<file path="src/rtl/flow_action_exec_pkg.sv">
// Shared definitions for the flow action executor. The flow-value layout,
// the opcode bit positions and the header offsets live here so that the
// controller software model and other header-edit stages use the same map.
package flow_action_exec_pkg;

    localparam int unsigned BYTE_BUS    = 8;
    localparam int unsigned MAX_VAL_LEN = 12;
    localparam int unsigned HDR_MAX_LEN = 34;
    localparam int unsigned VAL_W       = BYTE_BUS * MAX_VAL_LEN;
    localparam int unsigned HDR_W       = BYTE_BUS * HDR_MAX_LEN;

    // Flow value byte layout; bytes 8..11 are reserved
    localparam int unsigned VAL_OPCODE  = 0;
    localparam int unsigned VAL_PORT    = 1;
    localparam int unsigned VAL_DMAC    = 2;
    localparam int unsigned VAL_USED    = 8;

    // Opcode bit positions (bits 7..4 are ignored)
    localparam int unsigned OP_REWRITE_DMAC = 0;
    localparam int unsigned OP_DEC_TTL      = 1;
    localparam int unsigned OP_DROP         = 2;
    localparam int unsigned OP_SET_PORT     = 3;

    // Header byte offsets (Ethernet at 0, IPv4 at 14)
    localparam int unsigned HDR_ETH_DMAC = 0;
    localparam int unsigned MAC_LEN      = 6;
    localparam int unsigned ETH_TYPE     = 12;
    localparam int unsigned IP_TTL       = 22;
    localparam int unsigned IP_PROTO     = 23;
    localparam int unsigned IP_CSUM      = 24;

    localparam logic [15:0] ETHERTYPE_IPV4 = 16'h0800;

    typedef enum logic [1:0] {
        ST_FREE,
        ST_DECODE,
        ST_REWRITE,
        ST_CSUM
    } fae_state_t;

    // 16-bit ones'-complement add with end-around carry
    function automatic logic [15:0] ones_add16(input logic [15:0] a, input logic [15:0] b);
        logic [16:0] sum;
        sum = {1'b0, a} + {1'b0, b};
        return sum[15:0] + {15'b0, sum[16]};
    endfunction

endpackage

</file>
<file path="src/rtl/flow_action_exec_ipv4_csum_incr.sv">
// Incremental IPv4 header checksum update (RFC 1624 eqn 3):
//   HC' = ~(~HC + ~m + m') using ones'-complement arithmetic.
// Purely combinational so other header-edit stages can reuse it.
module ipv4_csum_incr
    import flow_action_exec_pkg::*;
(
    input  logic [15:0] old_csum,
    input  logic [15:0] old_word,
    input  logic [15:0] new_word,
    output logic [15:0] new_csum
);

    logic [15:0] partial;

    assign partial  = ones_add16(~old_csum, ~old_word);
    assign new_csum = ~ones_add16(partial, new_word);

endmodule

</file>
<file path="src/rtl/flow_action_exec.sv">
// Flow action executor: takes a lookup result plus the parsed header, applies
// the flow's actions (dst-MAC rewrite, TTL decrement with incremental
// checksum, egress select, drop) and presents the edited header with a
// forwarding verdict. Keeps hit/miss/drop statistics.
module flow_action_exec
    import flow_action_exec_pkg::*;
#(
    parameter logic [7:0]  DEFAULT_PORT = 8'h00,
    parameter logic        MISS_TO_CPU  = 1'b1,
    parameter int unsigned CNT_W        = 32
) (
    input  logic             clk,
    input  logic             rst,
    input  logic             start_i,
    input  logic             is_match_i,
    input  logic [VAL_W-1:0] flow_val_i,
    input  logic [HDR_W-1:0] pkt_hdr_i,
    output logic             ready_o,
    output logic [HDR_W-1:0] pkt_hdr_o,
    output logic [7:0]       egress_port_o,
    output logic             drop_o,
    output logic             to_cpu_o,
    output logic [CNT_W-1:0] hit_cnt_o,
    output logic [CNT_W-1:0] miss_cnt_o,
    output logic [CNT_W-1:0] drop_cnt_o
);

    localparam int unsigned VAL_USED_W = VAL_USED * BYTE_BUS;

    fae_state_t state_q, state_d;

    // Working registers for the transaction in flight
    logic                  hit_q,     hit_d;
    logic [VAL_USED_W-1:0] val_q,     val_d;
    logic [HDR_W-1:0]      work_q,    work_d;
    logic                  ipv4_q,    ipv4_d;
    logic [7:0]            egress_q,  egress_d;
    logic                  drop_q,    drop_d;
    logic                  cpu_q,     cpu_d;
    logic                  ttl_dec_q, ttl_dec_d;
    logic [7:0]            old_ttl_q, old_ttl_d;

    // Next values of the registered outputs
    logic                  ready_d;
    logic [HDR_W-1:0]      hdr_out_d;
    logic [7:0]            egress_out_d;
    logic                  drop_out_d;
    logic                  cpu_out_d;
    logic [CNT_W-1:0]      hit_cnt_d, miss_cnt_d, drop_cnt_d;

    logic [7:0]            opcode;
    logic [7:0]            ttl;
    logic [7:0]            proto;
    logic [15:0]           ethertype;
    logic [15:0]           csum_old;
    logic [15:0]           csum_new;
    logic                  unused_bits;

    function automatic logic [7:0] hdr_byte(input logic [HDR_W-1:0] h, input int unsigned idx);
        return h[idx*BYTE_BUS +: BYTE_BUS];
    endfunction

    assign opcode    = val_q[VAL_OPCODE*BYTE_BUS +: BYTE_BUS];
    assign ttl       = hdr_byte(work_q, IP_TTL);
    assign proto     = hdr_byte(work_q, IP_PROTO);
    assign ethertype = {hdr_byte(work_q, ETH_TYPE), hdr_byte(work_q, ETH_TYPE + 1)};
    assign csum_old  = {hdr_byte(work_q, IP_CSUM), hdr_byte(work_q, IP_CSUM + 1)};

    // Reserved flow-value bytes and the ignored opcode bits carry no meaning here
    assign unused_bits = ^{flow_val_i[VAL_W-1:VAL_USED_W], opcode[7:4]};

    // By the checksum step the TTL byte already holds the decremented value
    ipv4_csum_incr u_csum (
        .old_csum (csum_old),
        .old_word ({old_ttl_q, proto}),
        .new_word ({ttl, proto}),
        .new_csum (csum_new)
    );

    // State register
    always_ff @(posedge clk) begin
        if (rst) begin
            state_q <= ST_FREE;
        end else begin
            state_q <= state_d;
        end
    end

    // Next-state: fixed four-step walk, leaving FREE only on start_i
    always_comb begin
        state_d = state_q;
        case (state_q)
            ST_FREE:    if (start_i) state_d = ST_DECODE;
            ST_DECODE:  state_d = ST_REWRITE;
            ST_REWRITE: state_d = ST_CSUM;
            ST_CSUM:    state_d = ST_FREE;
            default:    state_d = ST_FREE;
        endcase
    end

    // Per-state datapath and output updates
    always_comb begin
        hit_d        = hit_q;
        val_d        = val_q;
        work_d       = work_q;
        ipv4_d       = ipv4_q;
        egress_d     = egress_q;
        drop_d       = drop_q;
        cpu_d        = cpu_q;
        ttl_dec_d    = ttl_dec_q;
        old_ttl_d    = old_ttl_q;
        ready_d      = 1'b0;
        hdr_out_d    = pkt_hdr_o;
        egress_out_d = egress_port_o;
        drop_out_d   = drop_o;
        cpu_out_d    = to_cpu_o;
        hit_cnt_d    = hit_cnt_o;
        miss_cnt_d   = miss_cnt_o;
        drop_cnt_d   = drop_cnt_o;

        case (state_q)
            ST_FREE: begin
                if (start_i) begin
                    hit_d     = is_match_i;
                    val_d     = flow_val_i[VAL_USED_W-1:0];
                    work_d    = pkt_hdr_i;
                    drop_d    = 1'b0;
                    cpu_d     = 1'b0;
                    ttl_dec_d = 1'b0;
                end
            end
            ST_DECODE: begin
                ipv4_d = (ethertype == ETHERTYPE_IPV4);
                if (!hit_q) begin
                    egress_d = DEFAULT_PORT;
                    cpu_d    = MISS_TO_CPU;
                    drop_d   = 1'b0;
                end else begin
                    egress_d = opcode[OP_SET_PORT] ? val_q[VAL_PORT*BYTE_BUS +: BYTE_BUS]
                                                   : DEFAULT_PORT;
                    drop_d   = opcode[OP_DROP];
                    cpu_d    = 1'b0;
                end
            end
            ST_REWRITE: begin
                if (hit_q && !drop_q) begin
                    if (opcode[OP_REWRITE_DMAC]) begin
                        for (int unsigned i = 0; i < MAC_LEN; i++) begin
                            work_d[(HDR_ETH_DMAC + i)*BYTE_BUS +: BYTE_BUS] =
                                val_q[(VAL_DMAC + i)*BYTE_BUS +: BYTE_BUS];
                        end
                    end
                    if (opcode[OP_DEC_TTL] && ipv4_q) begin
                        if (ttl <= 8'd1) begin
                            cpu_d = 1'b1;
                        end else begin
                            work_d[IP_TTL*BYTE_BUS +: BYTE_BUS] = ttl - 8'd1;
                            old_ttl_d = ttl;
                            ttl_dec_d = 1'b1;
                        end
                    end
                end
            end
            ST_CSUM: begin
                hdr_out_d = work_q;
                if (ttl_dec_q) begin
                    hdr_out_d[IP_CSUM*BYTE_BUS +: 2*BYTE_BUS] = {csum_new[7:0], csum_new[15:8]};
                end
                egress_out_d = egress_q;
                drop_out_d   = drop_q;
                cpu_out_d    = drop_q ? 1'b0 : cpu_q;
                ready_d      = 1'b1;
                if (drop_q) begin
                    drop_cnt_d = drop_cnt_o + CNT_W'(1);
                end else if (hit_q) begin
                    hit_cnt_d = hit_cnt_o + CNT_W'(1);
                end else begin
                    miss_cnt_d = miss_cnt_o + CNT_W'(1);
                end
            end
            default: ;
        endcase
    end

    // Datapath and output registers
    always_ff @(posedge clk) begin
        if (rst) begin
            hit_q         <= 1'b0;
            val_q         <= '0;
            work_q        <= '0;
            ipv4_q        <= 1'b0;
            egress_q      <= '0;
            drop_q        <= 1'b0;
            cpu_q         <= 1'b0;
            ttl_dec_q     <= 1'b0;
            old_ttl_q     <= '0;
            ready_o       <= 1'b0;
            pkt_hdr_o     <= '0;
            egress_port_o <= '0;
            drop_o        <= 1'b0;
            to_cpu_o      <= 1'b0;
            hit_cnt_o     <= '0;
            miss_cnt_o    <= '0;
            drop_cnt_o    <= '0;
        end else begin
            hit_q         <= hit_d;
            val_q         <= val_d;
            work_q        <= work_d;
            ipv4_q        <= ipv4_d;
            egress_q      <= egress_d;
            drop_q        <= drop_d;
            cpu_q         <= cpu_d;
            ttl_dec_q     <= ttl_dec_d;
            old_ttl_q     <= old_ttl_d;
            ready_o       <= ready_d;
            pkt_hdr_o     <= hdr_out_d;
            egress_port_o <= egress_out_d;
            drop_o        <= drop_out_d;
            to_cpu_o      <= cpu_out_d;
            hit_cnt_o     <= hit_cnt_d;
            miss_cnt_o    <= miss_cnt_d;
            drop_cnt_o    <= drop_cnt_d;
        end
    end

endmodule

</file>
<file path="config.mk">
export PLATFORM = asap7
export DESIGN_NAME = flow_action_exec
export DESIGN_NICKNAME = d
export VERILOG_FILES = /design/src/rtl/flow_action_exec_pkg.sv /design/src/rtl/flow_action_exec_ipv4_csum_incr.sv /design/src/rtl/flow_action_exec.sv
export SDC_FILE = /design/constraint.sdc
export NUM_CORES = 1
export LEC_CHECK = 0
export ABC_CLOCK_PERIOD_IN_PS = 790
export BUFFER_PORTS_ARGS = -buffer_cell BUFx2_ASAP7_75t_R
export CAP_MARGIN = 20
export CORE_UTILIZATION = 50
export CORNER = TC
export DETAILED_ROUTE_END_ITERATION = 7
export PLACE_DENSITY = 0.78
export SKIP_CTS_REPAIR_TIMING = 1
export SLEW_MARGIN = 10
export SYNTH_ARGS = -nofsm -noshare
export SYNTH_HDL_FRONTEND = slang
export SYNTH_SLANG_ARGS = --single-unit
</file>
<file path="constraint.sdc">
# times in ps, capacitances in fF
create_clock -name clk -period 790 [get_ports clk]
set_input_delay 79 -clock clk [delete_from_list [all_inputs] [get_ports clk]]
set_output_delay 79 -clock clk [all_outputs]
set_load 3 [all_outputs]
</file>
<file path="asap7_excerpts/config.mk">
# Some lines of asap7/config.mk
# A value set with ?= is a default, which the design's own settings replace.
export DONT_USE_CELLS          = *x1p*_ASAP7* *xp*_ASAP7*
export DONT_USE_CELLS          += SDF* ICG*
export IO_PLACER_H             ?= M4
export IO_PLACER_V             ?= M5
export MIN_ROUTING_LAYER       ?= M2
export MIN_CLK_ROUTING_LAYER   ?= M4
export MAX_ROUTING_LAYER       ?= M7
</file>
<file path="asap7_excerpts/tech.lef">
# Some lines of asap7/lef/asap7_tech_1x_201209.lef
LAYER M2
  TYPE ROUTING ;
  DIRECTION HORIZONTAL ;
  WIDTH 0.018 ;
  PITCH 0.045 0.036 ;
END M2
LAYER M3
  TYPE ROUTING ;
  DIRECTION VERTICAL ;
  PITCH 0.036 ;
  WIDTH 0.018 ;
END M3
LAYER M4
  TYPE ROUTING ;
  DIRECTION HORIZONTAL ;
  PITCH 0.048 ;
  WIDTH 0.024 ;
END M4
LAYER M5
  TYPE ROUTING ;
  DIRECTION VERTICAL ;
  PITCH 0.048 ;
  WIDTH 0.024 ;
END M5
LAYER M6
  TYPE ROUTING ;
  DIRECTION HORIZONTAL ;
  PITCH 0.064 ;
  WIDTH 0.032 ;
END M6
LAYER M7
  TYPE ROUTING ;
  DIRECTION VERTICAL ;
  PITCH 0.064 ;
  WIDTH 0.032 ;
  TYPE ROUTING ;
  DIRECTION VERTICAL ;
END M7
# Some lines of asap7/lef/asap7sc7p5t_28_R_1x_220121a.lef
SITE asap7sc7p5t
  CLASS CORE ;
  SIZE 0.054 BY 0.270 ;
END asap7sc7p5t
</file>
<file path="asap7_excerpts/setRC.tcl">
# Some lines of asap7/setRC.tcl
# Resistance in kohm and capacitance in fF, per um of wire. Final timing uses extracted values instead.
set_layer_rc -layer M2 -resistance 4.62311E-02 -capacitance 1.84542E-01
set_layer_rc -layer M3 -resistance 3.63251E-02 -capacitance 1.53955E-01
set_layer_rc -layer M4 -resistance 2.03083E-02 -capacitance 1.89434E-01
set_layer_rc -layer M5 -resistance 1.93005E-02 -capacitance 1.71593E-01
set_layer_rc -layer M6 -resistance 1.18619E-02 -capacitance 1.76146E-01
set_layer_rc -layer M7 -resistance 1.25311E-02 -capacitance 1.47030E-01
set_wire_rc -signal -resistance 3.23151E-02 -capacitance 1.73323E-01
set_wire_rc -clock -resistance 5.13971E-02 -capacitance 1.44549E-01
</file>
<file path="asap7_excerpts/cells.lib">
/* Parts of the Liberty data used for synthesis and timing (excerpt, values as in the source). It
   holds, for a selection of cell families, the type with the most instances after synthesis of the
   first run. Some cells of the worst setup path after synthesis of the first run are included.
   Delay tables are given for some arcs of that path. Where several tables fit an arc's edges, the
   slowest sets its delay; tables that set no delay on this path are left out. All files have the
   units and conditions of the first. Everything else is left out. */
/* asap7/lib/NLDM/asap7sc7p5t_INVBUF_RVT_TT_nldm_220122.lib.gz */
library (asap7sc7p5t_INVBUF_RVT_TT_nldm_211120) {
  delay_model : table_lookup;
  capacitive_load_unit (1,ff);
  leakage_power_unit : "1pW";
  time_unit : "1ps";
  voltage_unit : "1V";
  nom_temperature : 25;
  nom_voltage : 0.7;
  operating_conditions (PVT_0P7V_25C) {
    process : 1;
    temperature : 25;
    voltage : 0.7;
  }
  cell (BUFx2_ASAP7_75t_R) {
    area : 0.0729;
    leakage_power () {
      value : 136.426;
    }
    pin (Y) {
      direction : output;
      function : "A";
      max_capacitance : 92.16;
    }
    pin (A) {
      direction : input;
      capacitance : 0.534279;
      rise_capacitance : 0.534279;
      fall_capacitance : 0.53423;
    }
  }
  cell (INVx1_ASAP7_75t_R) {
    area : 0.04374;
    leakage_power () {
      value : 51.1588;
    }
    pin (Y) {
      direction : output;
      function : "!A";
      max_capacitance : 46.08;
    }
    pin (A) {
      direction : input;
      capacitance : 0.619928;
      rise_capacitance : 0.619928;
      fall_capacitance : 0.619647;
    }
  }
}
/* asap7/lib/NLDM/asap7sc7p5t_OA_RVT_TT_nldm_211120.lib.gz */
library (asap7sc7p5t_OA_RVT_TT_nldm_211120) {
  cell (OA211x2_ASAP7_75t_R) {
    area : 0.11664;
    leakage_power () {
      value : 158.446;
    }
    pin (Y) {
      direction : output;
      function : "(A1 * B * C) + (A2 * B * C)";
      max_capacitance : 92.16;
    }
    pin (A1) {
      direction : input;
      capacitance : 0.488092;
      rise_capacitance : 0.483123;
      fall_capacitance : 0.488092;
    }
    pin (A2) {
      direction : input;
      capacitance : 0.516908;
      rise_capacitance : 0.516651;
      fall_capacitance : 0.516908;
    }
    pin (B) {
      direction : input;
      capacitance : 0.393812;
      rise_capacitance : 0.393812;
      fall_capacitance : 0.387549;
    }
    pin (C) {
      direction : input;
      capacitance : 0.404454;
      rise_capacitance : 0.404454;
      fall_capacitance : 0.395856;
    }
  }
}
/* asap7/lib/NLDM/asap7sc7p5t_SEQ_RVT_TT_nldm_220123.lib */
library (asap7sc7p5t_SEQ_RVT_TT_nldm_220123) {
  cell (DFFHQNx1_ASAP7_75t_R) {
    area : 0.2916;
    leakage_power () {
      value : 229.737;
    }
    pin (QN) {
      direction : output;
      function : "IQN";
      max_capacitance : 46.08;
    }
    pin (CLK) {
      direction : input;
      capacitance : 0.474736;
      rise_capacitance : 0.474467;
      fall_capacitance : 0.474736;
    }
    pin (D) {
      direction : input;
      capacitance : 0.558822;
      rise_capacitance : 0.558822;
      fall_capacitance : 0.555706;
    }
    ff (IQN,IQNN) {
      clocked_on : "CLK";
      next_state : "!D";
    }
  }
}
/* asap7/lib/NLDM/asap7sc7p5t_SIMPLE_RVT_TT_nldm_211120.lib.gz */
library (asap7sc7p5t_SIMPLE_RVT_TT_nldm_211120) {
  lu_table_template (delay_template_7x7_x1) {
    variable_1 : input_net_transition;
    variable_2 : total_output_net_capacitance;
  }
  cell (NAND2x1_ASAP7_75t_R) {
    area : 0.08748;
    leakage_power () {
      value : 91.2355;
    }
    pin (Y) {
      direction : output;
      function : "(!A) + (!B)";
      max_capacitance : 46.08;
    }
    pin (A) {
      direction : input;
      capacitance : 0.990183;
      rise_capacitance : 0.990183;
      fall_capacitance : 0.953971;
    }
    pin (B) {
      direction : input;
      capacitance : 0.990331;
      rise_capacitance : 0.988843;
      fall_capacitance : 0.990331;
    }
  }
  cell (OR4x1_ASAP7_75t_R) {
    area : 0.10206;
    pin (Y) {
      direction : output;
      function : "(A) + (B) + (C) + (D)";
      max_capacitance : 46.08;
      timing () {
        related_pin : "C";
        timing_sense : positive_unate;
        timing_type : combinational;
        cell_fall (delay_template_7x7_x1) {
          index_1 ("5, 10, 20, 40, 80, 160, 320");
          index_2 ("0.72, 1.44, 2.88, 5.76, 11.52, 23.04, 46.08");
          values ( \
            "35.9731, 40.037, 46.6531, 57.6871, 77.3839, 115.103, 189.812", \
            "37.0221, 41.0928, 47.6996, 58.7343, 78.4318, 116.153, 190.878", \
            "39.0437, 43.1296, 49.7185, 60.7637, 80.4681, 118.192, 192.902", \
            "42.902, 46.9748, 53.553, 64.5761, 84.3151, 121.999, 196.723", \
            "48.9047, 53.1594, 59.9944, 71.2785, 91.1183, 128.847, 203.599", \
            "57.799, 62.252, 69.3914, 80.9664, 101.113, 139.253, 214.079", \
            "72.4638, 77.395, 85.0351, 97.0847, 117.632, 155.857, 231.049" \
          );
        }
      }
    }
    pin (A) {
      direction : input;
      capacitance : 0.596175;
      rise_capacitance : 0.596175;
      fall_capacitance : 0.592498;
    }
    pin (B) {
      direction : input;
      capacitance : 0.551855;
      rise_capacitance : 0.541074;
      fall_capacitance : 0.551855;
    }
    pin (C) {
      direction : input;
      capacitance : 0.547777;
      rise_capacitance : 0.537029;
      fall_capacitance : 0.547777;
    }
    pin (D) {
      direction : input;
      capacitance : 0.567232;
      rise_capacitance : 0.554792;
      fall_capacitance : 0.567232;
    }
  }
  cell (XNOR2x2_ASAP7_75t_R) {
    area : 0.16038;
    pin (Y) {
      direction : output;
      function : "(A * B) + (!A * !B)";
      max_capacitance : 92.16;
      timing () {
        related_pin : "B";
        timing_sense : positive_unate;
        timing_type : combinational;
        when : "A";
        cell_rise (delay_template_7x7_x1) {
          index_1 ("5, 10, 20, 40, 80, 160, 320");
          index_2 ("1.44, 2.88, 5.76, 11.52, 23.04, 46.08, 92.16");
          values ( \
            "22.3553, 26.1395, 32.61, 44.4656, 67.4577, 113.131, 204.299", \
            "23.8582, 27.6292, 34.0974, 45.9548, 68.9524, 114.627, 205.796", \
            "27.1661, 30.9165, 37.3785, 49.2335, 72.2339, 117.911, 209.079", \
            "33.0188, 36.8211, 43.2759, 55.1543, 78.1709, 123.862, 215.042", \
            "41.1439, 45.0216, 51.5942, 63.5779, 86.7565, 132.376, 223.508", \
            "52.2915, 56.4018, 63.1445, 75.1174, 98.0915, 144.059, 235.277", \
            "66.4744, 71.0558, 78.2856, 90.4357, 113.369, 159.322, 250.654" \
          );
        }
      }
    }
    pin (A) {
      direction : input;
      capacitance : 0.972655;
      rise_capacitance : 0.968393;
      fall_capacitance : 0.972655;
    }
    pin (B) {
      direction : input;
      capacitance : 0.940348;
      rise_capacitance : 0.940348;
      fall_capacitance : 0.83577;
    }
  }
}
</file>
# Yosys cells after proc, flatten, opt, wreduce, memory -nomap -nowiden
# Index checks and enable logic that the tools add are counted.
[classes]
n_addsub = 8
n_mul = 0
div = 0
order_cmp = 1
eq_ne = 10
shift = 0
mux = 27
bitwise = 6
n_reduce_logical = 16
[op_table]
columns = ["operator", "count"]
rows = [
  ["2-to-1 mux 184 bit", 1],
  ["adder 32 x 1 -> 32 bit, second input constant", 3],
  ["2-to-1 mux 48 bit", 2],
  ["one-hot mux 48 bit (2 select lines)", 1],
  ["inverter 16 bit", 3],
  ["2-to-1 mux 8 bit", 5],
  ["adder 16 x 16 -> 17 bit", 2],
  ["adder 16 x 1 -> 16 bit", 2],
  ["equality test 16 x 12 -> 1 bit, second input constant", 1],
  ["2-to-1 mux 16 bit", 1],
  ["one-hot mux 8 bit (2 select lines)", 1],
  ["!= test 2 bit, second input constant", 6],
  ["2-to-1 mux 1 bit", 11],
  ["AND reduction 5 bit", 2],
  ["<= comparator 8 x 1 -> 1 bit, second input constant", 1],
  ["one-hot mux 2 bit (4 select lines)", 1],
  ["AND reduction 4 bit", 2],
  ["subtractor 8 x 1 -> 8 bit, second input constant", 1],
  ["AND reduction 2 bit", 3],
  ["AND reduction 3 bit", 2],
  ["equality test 2 bit, second input constant", 2],
  ["one-hot mux 1 bit (2 select lines)", 2],
  ["nonzero test 2 bit", 2],
  ["inverter 1 bit", 3],
  ["7 further kinds", 8],
]
[totals]
register_bits = 738
latchBits = 0
ramBits = 0
mem_bits_ro = 0
inputBits = 372
elab_cells = 88
mem_count = 0

# Logic depth before layout (Yosys ltp)
# Gate-level depths: netlist of the first run.
[logic_depth]
ltp_word = 7
ltp_mapped = 26
ltp_nobuf = 23

# By module
# A second synthesis of the first run with hierarchy kept.
[unflattened]
hier_cells = 3363
area_unflattened_um2 = 467.756
[by_module_without_submodules]
columns = ["module", "n_inst", "cells_per_inst", "area_per_inst_um2", "seq_area_each_um2"]
rows = [
  ["flow_action_exec", 1, 2993, 422.630, 214.034],
  ["ipv4_csum_incr", 1, 370, 45.125, 0.000],
]

# Least setup slack after synthesis of the first run
# No wires, ideal clock.
[synth_timing]
path_kind = "reg2reg"
startpoint = "reg work_q[200]"
endpoint = "reg pkt_hdr_o[198]"
t_arrival_ps = 765.8
slack_ps = 4.2
path_stages_with_launch = 26
n_path_buf = 2
path_cell_list = "DFFHQNx1 -> BUFx2 -> AND2x2 -> FAx1 -> INVx1 -> MAJx2 -> OA21x2 -> OAI21x1 -> AND2x2 -> BUFx2 -> OA21x2 -> OR2x2 -> FAx1 -> INVx1 -> OA21x2 -> AO21x1 -> AND3x1 -> OR4x1 -> XOR2x2 -> AND2x2 -> AND2x2 -> AND4x1 -> AND5x1 -> AND5x1 -> XNOR2x2 -> AO21x1"
[synth_via]
elab_chain_cells = 7
[synth_rtl]
columns = ["item", "line_no", "rtl"]
rows = [
  ["start, declared", "flow_action_exec.sv:35", "logic [HDR_W-1:0] work_q, work_d;"],
  ["start signal, assigned", "flow_action_exec.sv:208", "work_q <= work_d;"],
  ["inverter 16 bit", "flow_action_exec_ipv4_csum_incr.sv:15", "assign partial = ones_add16(~old_csum, ~old_word);"],
  ["adder 16 x 16 -> 17 bit", "flow_action_exec_pkg.sv:44", "sum = {1'b0, a} + {1'b0, b};"],
  ["adder 16 x 1 -> 16 bit", "flow_action_exec_pkg.sv:45", "return sum[15:0] + {15'b0, sum[16]};"],
  ["adder 16 x 16 -> 17 bit", "flow_action_exec_pkg.sv:44", ""],
  ["adder 16 x 1 -> 16 bit", "flow_action_exec_pkg.sv:45", ""],
  ["inverter 16 bit", "flow_action_exec_ipv4_csum_incr.sv:16", "assign new_csum = ~ones_add16(partial, new_word);"],
  ["2-to-1 mux 16 bit", "flow_action_exec.sv:166", "if (ttl_dec_q) begin"],
  ["end signal, assigned", "flow_action_exec.sv:216", "pkt_hdr_o <= hdr_out_d;"],
  ["end, declared", "flow_action_exec.sv:19", "output logic [HDR_W-1:0] pkt_hdr_o,"],
]
# No other way between the ends.
# A chain may end at the register's enable or synchronous reset.

# Worst setup path after layout of the first run
[layout_timing]
startpoint = "reg work_q[188]"
endpoint = "reg pkt_hdr_o[198]"
[layout_via]
elab_chain_cells = 7
[layout_rtl]
columns = ["item", "line_no"]
rows = [
  ["inverter 16 bit", "flow_action_exec_ipv4_csum_incr.sv:15"],
  ["adder 16 x 16 -> 17 bit", "flow_action_exec_pkg.sv:44"],
  ["adder 16 x 1 -> 16 bit", "flow_action_exec_pkg.sv:45"],
  ["adder 16 x 16 -> 17 bit (*)", "flow_action_exec_pkg.sv:44"],
  ["adder 16 x 1 -> 16 bit (*)", "flow_action_exec_pkg.sv:45"],
  ["inverter 16 bit (*)", "flow_action_exec_ipv4_csum_incr.sv:16"],
  ["2-to-1 mux 16 bit (*)", "flow_action_exec.sv:166"],
]
# Mark *: on every way between the ends. The rest lies on a longest branch, timed or not.

# Use of the excerpt's cells after synthesis of the first run
[synth_cells_by_type]
columns = ["cell", "count", "area_um2"]
rows = [
  ["DFFHQNx1", 734, 214.034],
  ["OA211x2", 627, 73.133],
  ["NAND2x1", 613, 53.625],
  ["INVx1", 470, 20.558],
  ["BUFx2", 262, 19.100],
  ["XNOR2x2", 91, 14.595],
  ["OR4x1", 27, 2.756],
  ["other types (30)", 701, 76.312],
  ["all cells", 3525, 474.112],
]

# Cell delays on the worst setup path before layout of the first run
# No wires, ideal clock.
[synth_launch]
path_kind = "reg2reg"
launch_clock_arrival_ps = 0.0
[synth_arcs]
columns = ["cell", "arc", "edges", "input_transition_ps", "fanout", "output_load_fF", "cell_delay_ps"]
rows = [
  ["DFFHQNx1", "CLK->QN", "rise->rise", 0.0, 1, 0.53, 43.9],
  ["BUFx2", "A->Y", "rise->rise", 16.1, 8, 6.58, 31.9],
  ["AND2x2", "B->Y", "rise->rise", 32.5, 1, 1.49, 27.4],
  ["FAx1", "CI->CON", "rise->fall", 13.0, 2, 1.46, 21.1],
  ["INVx1", "A->Y", "fall->rise", 39.4, 1, 0.96, 17.2],
  ["MAJx2", "C->Y", "rise->rise", 19.3, 3, 1.66, 27.3],
  ["OA21x2", "A2->Y", "rise->rise", 13.9, 6, 4.18, 29.7],
  ["OAI21x1", "A1->Y", "rise->fall", 23.8, 4, 3.08, 18.8],
  ["AND2x2", "A->Y", "fall->fall", 25.4, 4, 2.11, 28.7],
  ["BUFx2", "A->Y", "fall->fall", 12.7, 10, 6.77, 31.1],
  ["OA21x2", "A1->Y", "fall->fall", 27.0, 1, 0.51, 27.0],
  ["OR2x2", "A->Y", "fall->fall", 8.5, 1, 2.00, 25.6],
  ["[... 2 more ...]", "-", "-", "-", "-", "-", "-"],
  ["OA21x2", "A2->Y", "fall->fall", 21.0, 1, 0.57, 26.5],
  ["AO21x1", "B->Y", "fall->fall", 8.5, 1, 0.54, 20.9],
  ["AND3x1", "C->Y", "fall->fall", 9.0, 1, 0.55, 16.1],
  ["OR4x1", "C->Y", "fall->fall", 7.9, 2, 1.51, 41.0],
  ["XOR2x2", "A->Y", "fall->rise", 19.7, 2, 1.62, 37.4],
  ["AND2x2", "A->Y", "rise->rise", 13.5, 3, 1.67, 22.2],
  ["AND2x2", "B->Y", "rise->rise", 12.9, 4, 3.27, 26.4],
  ["AND4x1", "D->Y", "rise->rise", 19.6, 1, 0.51, 30.8],
  ["AND5x1", "E->Y", "rise->rise", 13.1, 5, 3.53, 53.0],
  ["AND5x1", "E->Y", "rise->rise", 41.9, 2, 1.93, 50.3],
  ["XNOR2x2", "B->Y", "rise->rise", 27.0, 1, 0.57, 26.9],
  ["AO21x1", "A2->Y", "rise->rise", 9.1, 1, 0.56, 17.3],
]
[synth_capture]
t_arrival_ps = 765.8
t_required_ps = 770.0
slack_ps = 4.2

==> results of run 1 <==
==> logic make-up after synthesis <==
group | share of synthesized area
AO/OA/AOI/OAI | 0.226
flip-flops | 0.451
XOR/XNOR | 0.0379
AND/OR/NAND/NOR | 0.197
adder cells (fa/ha/maj) | 0.00434
buffers and inverters | 0.0840
==> power by group <==
part	leakage, nW	switching [mW]	internal, mW	total (mW)
sequential	164	0.0505	1.19	1.25
combinational	323	0.245	0.255	0.500
clock	26.6	0.394	0.441	0.835
==> worst min-delay path by stage <==
stage	endpoint
2_1_floorplan	work_q[0]
3_3_place_gp	work_q[11]
3_5_place_dp	work_q[15]
4_1_cts	val_q[29]
5_1_grt	work_q[159]
6_report	val_q[32]
==> stage by stage <==
step | instances | total power [mW] | area (µm²) | util
3_3_place_gp | 4299 | 1.77 | 520 | 0.554
2_1_floorplan | 3525 | 1.69 | 474 | -
4_1_cts | 4372 | 2.58 | 538 | 0.574
3_5_place_dp | 4299 | 1.77 | 520 | 0.554
6_report | 4397 | 2.58 | 542 | 0.578
5_1_grt | 4397 | 2.64 | 542 | 0.578
==> cells in the mapped netlist (all sizes together) <==
cell / number
OR2: 50
OR3: 64
NAND3: 4
AO31: 3
AOI211: 51
BUF: 264
OA31: 4
OAI21: 42
AO211: 5
OA22: 1
INV: 470
AND3: 142
AOI221: 2
NOR2: 19
AO221: 10
NOR3: 6
OAI22: 10
AOI21: 17
AO222: 1
XNOR2: 91
MAJ: 11
AO22: 7
AO32: 19
OR5: 12
OA21: 30
OR4: 27
AND4: 17
AND5: 10
DFFHQN: 734
NAND2: 613
OA211: 627
XOR2: 21
AND2: 78
AO21: 55
AOI22: 5
FA: 3
==> flip-flops by register name (all words and copies together) (netlist names), 8 cells and up <==
name and flops:
egress_q 8, val_q 60, work_q 272, old_ttl_q 8, egress_port_o 8, drop_cnt_o 32
pkt_hdr_o 272, hit_cnt_o 32, miss_cnt_o 32
==> per-layer routing <==
metal / part of all wire / global-route usage / routed length [µm] / up-vias
M1: - / - / - / 13029
M2: 0.35 / 0.250 / 3800 / 17937
M3: 0.46 / 0.226 / 5060 / 2141
M4: 0.12 / 0.0505 / 1310 / 587
M5: 0.075 / 0.0528 / 831 / 14
M6: 0.00045 / 0.000288 / 5 / 4
M7: 0.00027 / 0 / 3 / -
==> final cells by class <==
class                           instances  area, µm²  share of cell area
Clock buffer                           63       16.4              0.0303
Clock inverter                         10       1.63             0.00301
Inverter                              470       20.6              0.0380
Multi-Input combinational cell       2057        220               0.406
Sequential cell                       734        214               0.395
Tap cell                              283       8.25              0.0152
Timing Repair Buffer                  780       60.9               0.112
==> worst max-delay path, cell delays in order (launching register included) <==
cell and delay, ps:
DFFHQNx2_ASAP7_75t_R 78, XOR2x2_ASAP7_75t_R 48, AND5x1_ASAP7_75t_R 42, OA21x2_ASAP7_75t_R 34
OAI21x1_ASAP7_75t_R 24, NAND2x1_ASAP7_75t_R 25, XNOR2x2_ASAP7_75t_R 43, OR2x2_ASAP7_75t_R 27
FAx1_ASAP7_75t_R 26, INVx1_ASAP7_75t_R 13, OA21x2_ASAP7_75t_R 25, AO21x1_ASAP7_75t_R 22
AND3x1_ASAP7_75t_R 17, OR4x1_ASAP7_75t_R 43, OR3x1_ASAP7_75t_R 38, AO31x2_ASAP7_75t_R 28
OAI21x1_ASAP7_75t_R 16, AO211x2_ASAP7_75t_R 42, AND5x1_ASAP7_75t_R 57, AND5x1_ASAP7_75t_R 51
XNOR2x2_ASAP7_75t_R 38, AO21x1_ASAP7_75t_R 20
==> placed cells by master (no fill, tap or decap), types with 6 or more instances in the layout <==
| cell | netlist | layout |
|---|---|---|
| AND5x1_ASAP7_75t_R | 10 | 10 |
| BUFx3_ASAP7_75t_R | 2 | 33 |
| OAI22x1_ASAP7_75t_R | 10 | 10 |
| OR5x1_ASAP7_75t_R | 12 | 12 |
| OA21x2_ASAP7_75t_R | 30 | 30 |
| OR3x1_ASAP7_75t_R | 64 | 63 |
| AND4x1_ASAP7_75t_R | 17 | 17 |
| OAI21x1_ASAP7_75t_R | 42 | 42 |
| NAND2x1_ASAP7_75t_R | 613 | 613 |
| OA211x2_ASAP7_75t_R | 627 | 627 |
| MAJx2_ASAP7_75t_R | 11 | 11 |
| XOR2x2_ASAP7_75t_R | 21 | 21 |
| INVx1_ASAP7_75t_R | 470 | 469 |
| AO21x1_ASAP7_75t_R | 55 | 54 |
| BUFx6f_ASAP7_75t_R | 0 | 6 |
| AND3x1_ASAP7_75t_R | 142 | 142 |
| BUFx10_ASAP7_75t_R | 0 | 11 |
| NOR2x1_ASAP7_75t_R | 19 | 19 |
| OR4x1_ASAP7_75t_R | 27 | 27 |
| DFFHQNx1_ASAP7_75t_R | 734 | 729 |
| AO221x1_ASAP7_75t_R | 10 | 10 |
| OR2x2_ASAP7_75t_R | 50 | 50 |
| AO22x1_ASAP7_75t_R | 7 | 7 |
| BUFx24_ASAP7_75t_R | 0 | 9 |
| AND2x2_ASAP7_75t_R | 78 | 78 |
| AO32x1_ASAP7_75t_R | 19 | 19 |
| BUFx4f_ASAP7_75t_R | 0 | 6 |
| AOI211x1_ASAP7_75t_R | 51 | 51 |
| XNOR2x2_ASAP7_75t_R | 91 | 91 |
| AOI21x1_ASAP7_75t_R | 17 | 17 |
| BUFx2_ASAP7_75t_R | 262 | 735 |
| NOR3x1_ASAP7_75t_R | 6 | 6 |
| BUFx16f_ASAP7_75t_R | 0 | 38 |
==> results.md, run 1 <==
- The timing endpoint of the critical path is pkt_hdr_o[198].
- The endpoint identified for the worst register-to-register timing path is pkt_hdr_o[198].
- Power spread over the standard cell area amounts to 4760 nW/µm².
- The die outline width is 32.8 µm.
- The depth of the most critical reg-to-reg path is 21.
- Hold timing on the final database bottoms out at a slack of 7.81 ps.
- The number of buffers on the longest clock path is 3.
- In this run the static leakage power is 513 nW.
- In this run the worst setup path begins at work_q[188].
- Of the cells placed in the final design, the portion with a size suffix greater than 1 is 0.433.
- For this run, the top clock speed supported by timing is 1.29 GHz.
- The number of core rows is 113.
- The global route total overflow is 0.
- The number of distinct library cells after synthesis is 37.
- Max-cap violations in this run came to 0.
- STA classifies the critical path endpoint as a register.
- The root cell of the clock tree is BUFx8_ASAP7_75t_R.
- The measured slew at the worst slew-check pin is 362 ps.
- In the routed design, unresolved DRC markers number 0.
- The clock buffer count from CTS is 41.
- The synthesis-to-finish area growth is 14.4%.
- The worst setup slack for register-to-register paths is 18 ps.
- The flow ran to the end, but the final reports show violations.
- The first-pass GRT wire length is 16300 µm.
- Setup violations remaining at the end of the flow were counted as 0.
- The total of flip-flops plus latches after synthesis is 734.
- Synthesis produced a netlist with a net count of 3900.
- After detailed routing, the average wire length per cell comes to 2.51 µm.
- For this configuration, the core starts out at a cell density of 0.506.
- The number of slew-limit violations in the final report is 69.
- The via count of the first global-routing pass is 29829.
- The post-layout worst setup margin is 17.7 ps.
- Clock-pin slew was measured on the worst setup and hold paths at 21 ps.
- TritonCTS built the clock tree.
- CTS built an H-tree with a depth of 2.
- The I/O pin total is 751.
- The floorplan core area is 937 µm².
- The proportion of synthesized chip area in sequential cells is 0.451.
- The residual antenna-violating net count after detailed routing is 0.
- The critical path in this run is classified as register to register.
- Data on the critical path arrives at its endpoint at 861 ps.
- By area the synthesized netlist is led by DFFHQNx1_ASAP7_75t_R, OA211x2_ASAP7_75t_R, NAND2x1_ASAP7_75t_R.
- The maximum fanout along the worst path is 9.
- In the global route stage, overall resource usage came out at 0.118.
- For this run, the post-layout net count is 4459.
- From bottom edge to top edge, the die measures 32.8 µm.
- The first detailed-routing pass ran for 5 iterations.
- Of the post-synthesis cell area, the dominant cell type holds 0.451.
- At the end of routability-driven placement, the weighted congestion stood at 0.592.
- The number of input and output port buffers inserted is 714.
- Averaged over all synthesized cells, the footprint is 0.134 µm².
- The worst register-to-register path begins at work_q[188].
- Detailed placement finished with a half-perimeter wire length of 8050 µm.
- In this run the most critical hold path is launched from flow_val_i[32].
- The floorplan step defined a die boundary enclosing 1080 µm².
- In this run the tightest slew margin relative to its limit is -0.130.
- The clock reaches the later pin of the worst-skew pair after 101 ps.
- Along the worst hold path, the cell count comes to 2.
- The type of the worst min-delay path is primary input to register.
- The number of hold violations in the final report came to 0.
- Entering global routing, the biggest net connects 199 pins.
- The mean number of vias per cell is 7.67.
- The final setup TNS is 0 ps.
- The category of the worst setup path launch point is a register.
- The routed design could run at a clock period as short as 772 ps.
- Fill cells in the final layout number 4715.
- The checks that failed: slew limit.
- The antenna cell count is 0.
- The count of warnings emitted by yosys is 1.
- The maximum VDD drop is 2.24 mV.
- In the finished design, the share of the clock period the worst path needs comes to 0.978.
- In this run, the number of DRC markers left after iteration 0 of detailed routing was 886.
- Setup repair after global routing left no endpoint under its margin.
- The cell count after synthesis came out at 3525.
- Before CTS, the worst setup slack after placement is 23.7 ps.
- The number of clock sinks is 734.
- The worst-case clock skew is 11.8 ps.
- The routed via count is 33712.
- The aggregate routed wire length is 11000 µm.
- The data required time at the worst endpoint is 878 ps.
- The synthesized cell area is 474 µm².
- The cell taking the most area after synthesis is DFFHQNx1_ASAP7_75t_R.
Note: power is estimated with default switching activity, not from simulation.
==> run 2, diff against run 1 <==
CORE_UTILIZATION = 45   (was 50)
PLACE_DENSITY = 0.71   (was 0.78)
==> run 2 against run 1 <==
Compared with the run above:
- the run still ends with slew limit unresolved
- utilization down 5.0 points
- routed wire length up 2.3%
- final area up 1.4%
- count of clock-buffer cells in the layout up 3
- hold slack worse by 0.87 ps
==> results.md, run 2 (synthesis results as in run 1) <==
- The flow ran to the end, but the final reports show violations.
- The checks that failed: slew limit.
- The CTS tree is done.
- The number of input and output port buffers inserted is 714 (unchanged).
- The clock-pin slew on the worst setup and hold paths is 21 ps (about the same).
- The global route total overflow came to 0 (unchanged).
- In the final layout, the registers with the most flip-flops are pkt_hdr_o (272), work_q (272), val_q (60).
- The I/O pin total is 751 (unchanged).
- The final net count is 4537 (+1.7%).
- The starting DRC count in detailed routing was 921 (+4.0%).
- The most common cell after layout, fill and taps aside is BUFx2_ASAP7_75t_R.
- The maximum VDD drop is 3.48 mV (+55%).
- Setup repair after global routing left no endpoint under its margin.
- The ratio of cells with drive above 1 in the final layout is 0.443 (+0.00985).
- The placed wire-length estimate was 8110 µm (+0.69%).
- The switching power share of the total is 0.267 (about the same).
- The mean number of vias per cell is 7.47 (-2.6%).
- The number of slew-limit violations in the final report is 60 (-13%).
- The area of the die is 1190 µm² (+10%).
- Relative to the synthesized area, the layout overhead comes to 16.0%.
- The worst-case clock skew came to 11.8 ps (-0.0104 ps).
- The highest attainable clock frequency is 1.30 GHz (+0.27%).
- The number of buffers on the longest clock path is 3 (unchanged).
- The final critical-path required period is 770 ps (-2.06 ps).
- The worst setup path category is register to register.
- The number of hold violations in the final report is 0 (unchanged).
- The die outline width is 34.5 µm (+5.1%).
- The worst-skew pair later-pin latency was 105 ps (+4 ps).
- The total internal power came to 1.92 mW (+1.7%).
- The relative slew slack is -0.120 (+0.0106).
- The via count of the first global-routing pass was 28956 (-2.9%).
- The post-detailed-route wirelength per cell is 2.51 µm (+0.18%).
- The final setup TNS is 0 ps (unchanged).
- The tree is rooted in a BUFx8_ASAP7_75t_R.
- The worst setup slack for register-to-register paths is 20 ps (+2 ps).
- The setup violation total in the final timing report came to 0 (unchanged).
- The power per standard cell area was 4770 nW/µm² (+0.27%).
- The antenna cell count came to 0 (unchanged).
- The post-layout worst setup margin is 19.8 ps (+2.07 ps).
- The number of core rows is 119 (+5.3%).
- The data required time at the worst endpoint was 880 ps (about the same).
- The combinational power share was 0.194 (about the same).
- The category of the worst setup path launch point is a register.
- The number of clock sinks was 734 (unchanged).
- The aggregate routed wire length is 11300 µm (+2.3%).
- The residual antenna-violating net count after detailed routing is 0 (unchanged).
- The final design instance area without fill is 550 µm² (+1.4%).
- The arrival time of the worst setup path is 860 ps (about the same).
- The global-route total usage across every layer is 0.108 (-0.00913).
- The maximum number of pins on one net before global-route repair is 222 (+12%).
- The clock buffer count from CTS is 42 (+2.4%).
- The die height was 34.5 µm (+5.1%).
- The floorplan core area is 1040 µm² (+11%).
- In the layout the commonest cells are BUFx2_ASAP7_75t_R, DFFHQNx1_ASAP7_75t_R, OA211x2_ASAP7_75t_R.
- The count of filler cells inserted in the layout is 5169 (+9.6%).
- The type of the worst min-delay path is primary input to register.
- The net switching component of the power is 0.700 mW (+1.6%).
- The sequential share of power came to 0.474 (-0.009).
- The category of the worst setup path capture point is a register.
- The static leakage came to 519 nW (+1.1%).
- The measured slew at the worst slew-check pin was 358 ps (-3.40 ps).
- The max-cap violation count is 0 (unchanged).
- The minimum setup slack after placement came to 28.7 ps (+5.00 ps).
- The ratio of final minimum period to clock period came to 0.975 (-0.00261).
- The number of remaining DRC errors is 0 (unchanged).
- The first-pass GRT wire length is 16500 µm (+1.1%).
- The routed via count is 33549 (-0.48%).
- The starting density of the core is 0.455 (-0.0503).
- The detailed-routing iteration count for the pre-antenna-repair pass is 4 (-1).
- The placer's final routability congestion estimate came to 0.578 (-2.4%).
- The cell area reported after detailed placement was 520 µm² (about the same).
- The clock network fraction of design power is 0.332 (+0.008).
- The maximum fanout along the worst path was 9 (unchanged).
- The deepest level of the CTS H-tree came to 2 (unchanged).
==> run 2: changes by cell type in the layout (fill, tap and decap cells not counted), moves of 2 or more <==
cell                  change
BUFx10_ASAP7_75t_R        +2
BUFx16f_ASAP7_75t_R       +2
BUFx2_ASAP7_75t_R        +79
BUFx3_ASAP7_75t_R         -2
BUFx4f_ASAP7_75t_R        -2
DFFHQNx1_ASAP7_75t_R      +4
DFFHQNx2_ASAP7_75t_R      -4
INVx3_ASAP7_75t_R         -2
==> run 2: power groups by stage <==
stage | registers, mW | logic, mW | clock network, mW
2_1_floorplan | 1.27 | 0.415 | 0
3_3_place_gp | 1.28 | 0.489 | 0
3_5_place_dp | 1.28 | 0.491 | 0
4_1_cts | 1.25 | 0.494 | 0.879
5_1_grt | 1.25 | 0.532 | 0.911
6_report | 1.24 | 0.509 | 0.870
==> run 2: final cells by class <==
cell class              instances  area [µm²]  share of cell area
clock buffers                  66        17.3              0.0315
clock inverters                10        2.14             0.00390
repair buffers                857        66.8               0.121
inverters                     470        20.6              0.0375
flip-flops and latches        734         214               0.389
well taps                     298        8.69              0.0158
multi-input cells            2057         220               0.401
==> run 2: metal layers <==
| layer | wire length (µm) | GRT usage | share of wire | vias to the layer above |
|---|---|---|---|---|
| M7 | 0 | 0 | 0 | - |
| M6 | 0 | 0 | 0 | 0 |
| M5 | 839 | 0.0535 | 0.074 | 0 |
| M4 | 1330 | 0.0503 | 0.12 | 540 |
| M3 | 5040 | 0.198 | 0.45 | 1939 |
| M2 | 4060 | 0.236 | 0.36 | 17883 |
| M1 | - | - | - | 13187 |
==> run 2: final timing paths <==
path                  start        endpoint  cells past startpoint
max             work_q[207]  pkt_hdr_o[198]                     21
min          pkt_hdr_i[215]     work_q[215]                      2
max reg2reg     work_q[207]  pkt_hdr_o[198]                     21
min reg2reg      work_q[12]      work_q[12]                      1
==> run 2: through the flow <==
step | total power [mW] | utilization | instances | hold slack [ps]
2_1_floorplan | 1.69 | - | 3525 | 58.7
4_1_cts | 2.62 | 0.518 | 4390 | -2.55
3_5_place_dp | 1.77 | 0.500 | 4314 | 59.9
5_1_grt | 2.69 | 0.528 | 4492 | 0.00631
3_3_place_gp | 1.77 | 0.500 | 4314 | 60.1
6_report | 2.62 | 0.528 | 4492 | 6.94
==> run 2: critical path, cell delays in order, from the launching register on <==
cell,delay [ps]
DFFHQNx2_ASAP7_75t_R,75
XOR2x2_ASAP7_75t_R,56
AND5x1_ASAP7_75t_R,43
OA21x2_ASAP7_75t_R,33
OAI21x1_ASAP7_75t_R,23
NAND2x1_ASAP7_75t_R,25
XNOR2x2_ASAP7_75t_R,42
OR2x2_ASAP7_75t_R,26
FAx1_ASAP7_75t_R,26
INVx1_ASAP7_75t_R,13
OA21x2_ASAP7_75t_R,25
AO21x1_ASAP7_75t_R,22
AND3x1_ASAP7_75t_R,17
OR4x1_ASAP7_75t_R,43
XOR2x2_ASAP7_75t_R,39
AND2x2_ASAP7_75t_R,23
AND2x2_ASAP7_75t_R,27
AND4x1_ASAP7_75t_R,33
AND5x1_ASAP7_75t_R,56
AND5x1_ASAP7_75t_R,52
XNOR2x2_ASAP7_75t_R,38
AO21x1_ASAP7_75t_R,20
==> run 3, diff against run 2 <==
CTS_BUF_LIST = BUFx16f_ASAP7_75t_R   (was default)
==> run 3 against run 2 <==
Compared with the run above:
- the flow still finishes with violations (slew limit)
- hold slack gained 14 ps
- clock power shrank 4.6%
- routed wire length shrank 0.52%
- power shrank 1.7%
- register-to-register slack gained 6 ps
- die area is the same
- highest routed layer unchanged
==> results.md, run 3 (synthesis results as in run 1) <==
- The flow ran to the end, but the final reports show violations.
- The checks that failed: slew limit.
- In the final layout, the registers with the most flip-flops are pkt_hdr_o (272), work_q (272), val_q (60).
- The multi-input combinational cell area came to 220 µm² (unchanged).
- The starting density of the core is 0.455 (unchanged).
- The setup violation total in the final timing report was 0 (unchanged).
- The number of cells in the finished layout apart from fillers was 4400 (-2.0%).
- The critical path is of the register to register type.
- From synthesis to final layout, the design area changed by 14.3%.
- The routed via count is 33064 (-1.4%).
- The number of hold violations in the final report came to 0 (unchanged).
- The number of slew-limit violations in the final report is 45 (-25%).
- The worst-case clock skew is 9.77 ps (-2.06 ps).
- The category of the worst setup path capture point is a register.
- The sequential share of power is 0.483 (+0.009).
- Setup repair after global routing left no endpoint under its margin.
- The maximum VDD drop is 3.46 mV (-0.50%).
- The switching power share of the total is 0.272 (+0.00521).
- The total placed cells including tap cells was 4314 (unchanged).
- The deepest level of the CTS H-tree was 2 (unchanged).
- The worst setup slack for register-to-register paths was 26 ps (+6 ps).
- The timing endpoint of the critical path is pkt_hdr_o[198].
- The clock network fraction of design power is 0.322 (-0.010).
- The count of filler cells inserted in the layout was 5213 (+0.85%).
- The depth of the most critical reg-to-reg path is 21 (unchanged).
- The clock-pin slew on the worst setup and hold paths is 23 ps (+3 ps).
- The power per standard cell area was 4760 nW/µm² (-0.31%).
- The final net count came to 4445 (-2.0%).
- The die outline width is 34.5 µm (unchanged).
- The static leakage is 510 nW (-1.6%).
- The global route total overflow is 0 (unchanged).
- The area of the die is 1190 µm² (unchanged).
- The placer's final routability congestion estimate is 0.578 (unchanged).
- The highest attainable clock frequency is 1.31 GHz (+0.79%).
- The beginning of the critical path is work_q[188].
- The cell area reported after detailed placement is 520 µm² (unchanged).
- The relative slew slack is -0.0637 (+0.0561).
- The startpoint identified for the worst hold timing path is pkt_hdr_i[119].
- The number of buffers on the longest clock path was 3 (unchanged).
- The number of input and output port buffers inserted was 714 (unchanged).
- The aggregate routed wire length is 11200 µm (-0.52%).
- The worst-skew pair later-pin latency is 87 ps (-18 ps).
- The total internal power is 1.88 mW (-2.4%).
- In the layout the commonest cells are DFFHQNx1_ASAP7_75t_R, BUFx2_ASAP7_75t_R, OA211x2_ASAP7_75t_R.
- The ratio of cells with drive above 1 in the final layout was 0.429 (-0.0139).
- The measured slew at the worst slew-check pin is 340 ps (-17.9 ps).
- Clock tree synthesis selected as its root buffer the cell BUFx16f_ASAP7_75t_R.
- The maximum fanout along the worst path is 9 (unchanged).
- The combinational power share is 0.195 (about the same).
- The register area is 214 µm² (unchanged).
- The number of clock sinks is 734 (unchanged).
- The via count of the first global-routing pass is 28942 (-0.048%).
- The most common cell after layout, fill and taps aside is DFFHQNx1_ASAP7_75t_R.
- The die height is 34.5 µm (unchanged).
- The ratio of final minimum period to clock period came to 0.967 (-0.00766).
- The CTS tree is done.
- The detailed-routing iteration count for the pre-antenna-repair pass came to 4 (unchanged).
- The placed wire-length estimate is 8110 µm (unchanged).
- The number of core rows is 119 (unchanged).
- The net switching component of the power is 0.702 mW (+0.18%).
- The residual antenna-violating net count after detailed routing is 0 (unchanged).
- The first-pass GRT wire length is 16500 µm (about the same).
- The post-detailed-route wirelength per cell is 2.55 µm (+1.6%).
- The I/O pin total came to 751 (unchanged).
- The arrival time of the worst setup path is 838 ps (-22 ps).
- The worst setup path is launched from a register.
- The final setup TNS is 0 ps (unchanged).
- In this run the critical register-to-register path is captured at pkt_hdr_o[198].
- The mean number of vias per cell is 7.51 (+0.62%).
- The antenna cell count is 0 (unchanged).
- The maximum number of pins on one net before global-route repair is 222 (unchanged).
- The clock buffer count from CTS is 42 (unchanged).
- The launch instance of the worst register-to-register path is work_q[188].
- The number of remaining DRC errors is 0 (unchanged).
- The global-route total usage across every layer was 0.108 (-0.000144).
- The starting DRC count in detailed routing was 901 (-2.2%).
- The max-cap violation count is 0 (unchanged).
- The type of the worst min-delay path is primary input to register.
- The final critical-path required period was 764 ps (-6.05 ps).
- The final design instance area without fill is 542 µm² (-1.4%).
- The floorplan core area is 1040 µm² (unchanged).
- The data required time at the worst endpoint is 864 ps (-16 ps).
==> run 3: cell types whose count changed in the layout (fill, tap and decap cells not counted), sizes merged <==
cell,delta
BUF,-111
INV,+19
==> run 3: worst min path at each step <==
stage	end	slack, ps	cells past startpoint
after floorplan	work_q[0]	59	1
after global placement	work_q[14]	60	1
final	work_q[119]	21	2
after CTS	work_q[50]	15	2
after global routing	work_q[220]	17	2
after detailed placement	work_q[10]	60	1
==> run 3: routing by layer <==
layer / part of all wire / global-route usage / wire (µm) / vias up
M7: 0 / 0 / 0 / -
M6: 0 / 0 / 0 / 0
M5: 0.081 / 0.0522 / 914 / 0
M4: 0.12 / 0.0501 / 1360 / 557
M3: 0.44 / 0.198 / 4940 / 1899
M2: 0.36 / 0.237 / 4010 / 17605
M1: - / - / - / 13003
==> run 3: layout make-up <==
| cell class | count | share of cell area |
|---|---|---|
| clock buffer | 47 | 0.0278 |
| clock inverter | 29 | 0.00584 |
| inverter | 470 | 0.0380 |
| multi-input combinational | 2057 | 0.406 |
| sequential | 734 | 0.395 |
| tap | 298 | 0.0160 |
| timing repair buffer | 765 | 0.111 |
==> run 3: per-stage QoR <==
stage	hold WS (ps)	worst slack [ps]	utilization	total power [mW]
global placement	60.1	30.2	0.500	1.77
floorplan	58.7	4.18	-	1.69
finish	20.8	25.9	0.521	2.58
detailed placement	59.9	28.7	0.500	1.77
global route	17.0	2.74	0.521	2.64
CTS	14.9	21.9	0.517	2.58
==> run 3: power by group through the flow <==
stage | Combinational (mW) | Clock (mW) | Sequential, mW
3_5_place_dp | 0.491 | 0 | 1.28
3_3_place_gp | 0.489 | 0 | 1.28
4_1_cts | 0.494 | 0.840 | 1.25
6_report | 0.502 | 0.830 | 1.25
2_1_floorplan | 0.415 | 0 | 1.27
5_1_grt | 0.524 | 0.872 | 1.25
==> run 3: worst max-delay path, stage by stage, from the launching register on <==
cell and delay [ps]:
DFFHQNx1_ASAP7_75t_R 76, XOR2x2_ASAP7_75t_R 50, AND5x1_ASAP7_75t_R 43, OA21x2_ASAP7_75t_R 33, OAI21x1_ASAP7_75t_R 23, NAND2x1_ASAP7_75t_R 24
XNOR2x2_ASAP7_75t_R 42, OR2x2_ASAP7_75t_R 26, FAx1_ASAP7_75t_R 26, INVx1_ASAP7_75t_R 13, OA21x2_ASAP7_75t_R 25, AO21x1_ASAP7_75t_R 21
AND3x1_ASAP7_75t_R 16, OR4x1_ASAP7_75t_R 43, XOR2x2_ASAP7_75t_R 39, AND2x2_ASAP7_75t_R 23, AND2x2_ASAP7_75t_R 27, AND4x1_ASAP7_75t_R 33
AND5x1_ASAP7_75t_R 56, AND5x1_ASAP7_75t_R 52, XNOR2x2_ASAP7_75t_R 38, AO21x1_ASAP7_75t_R 20
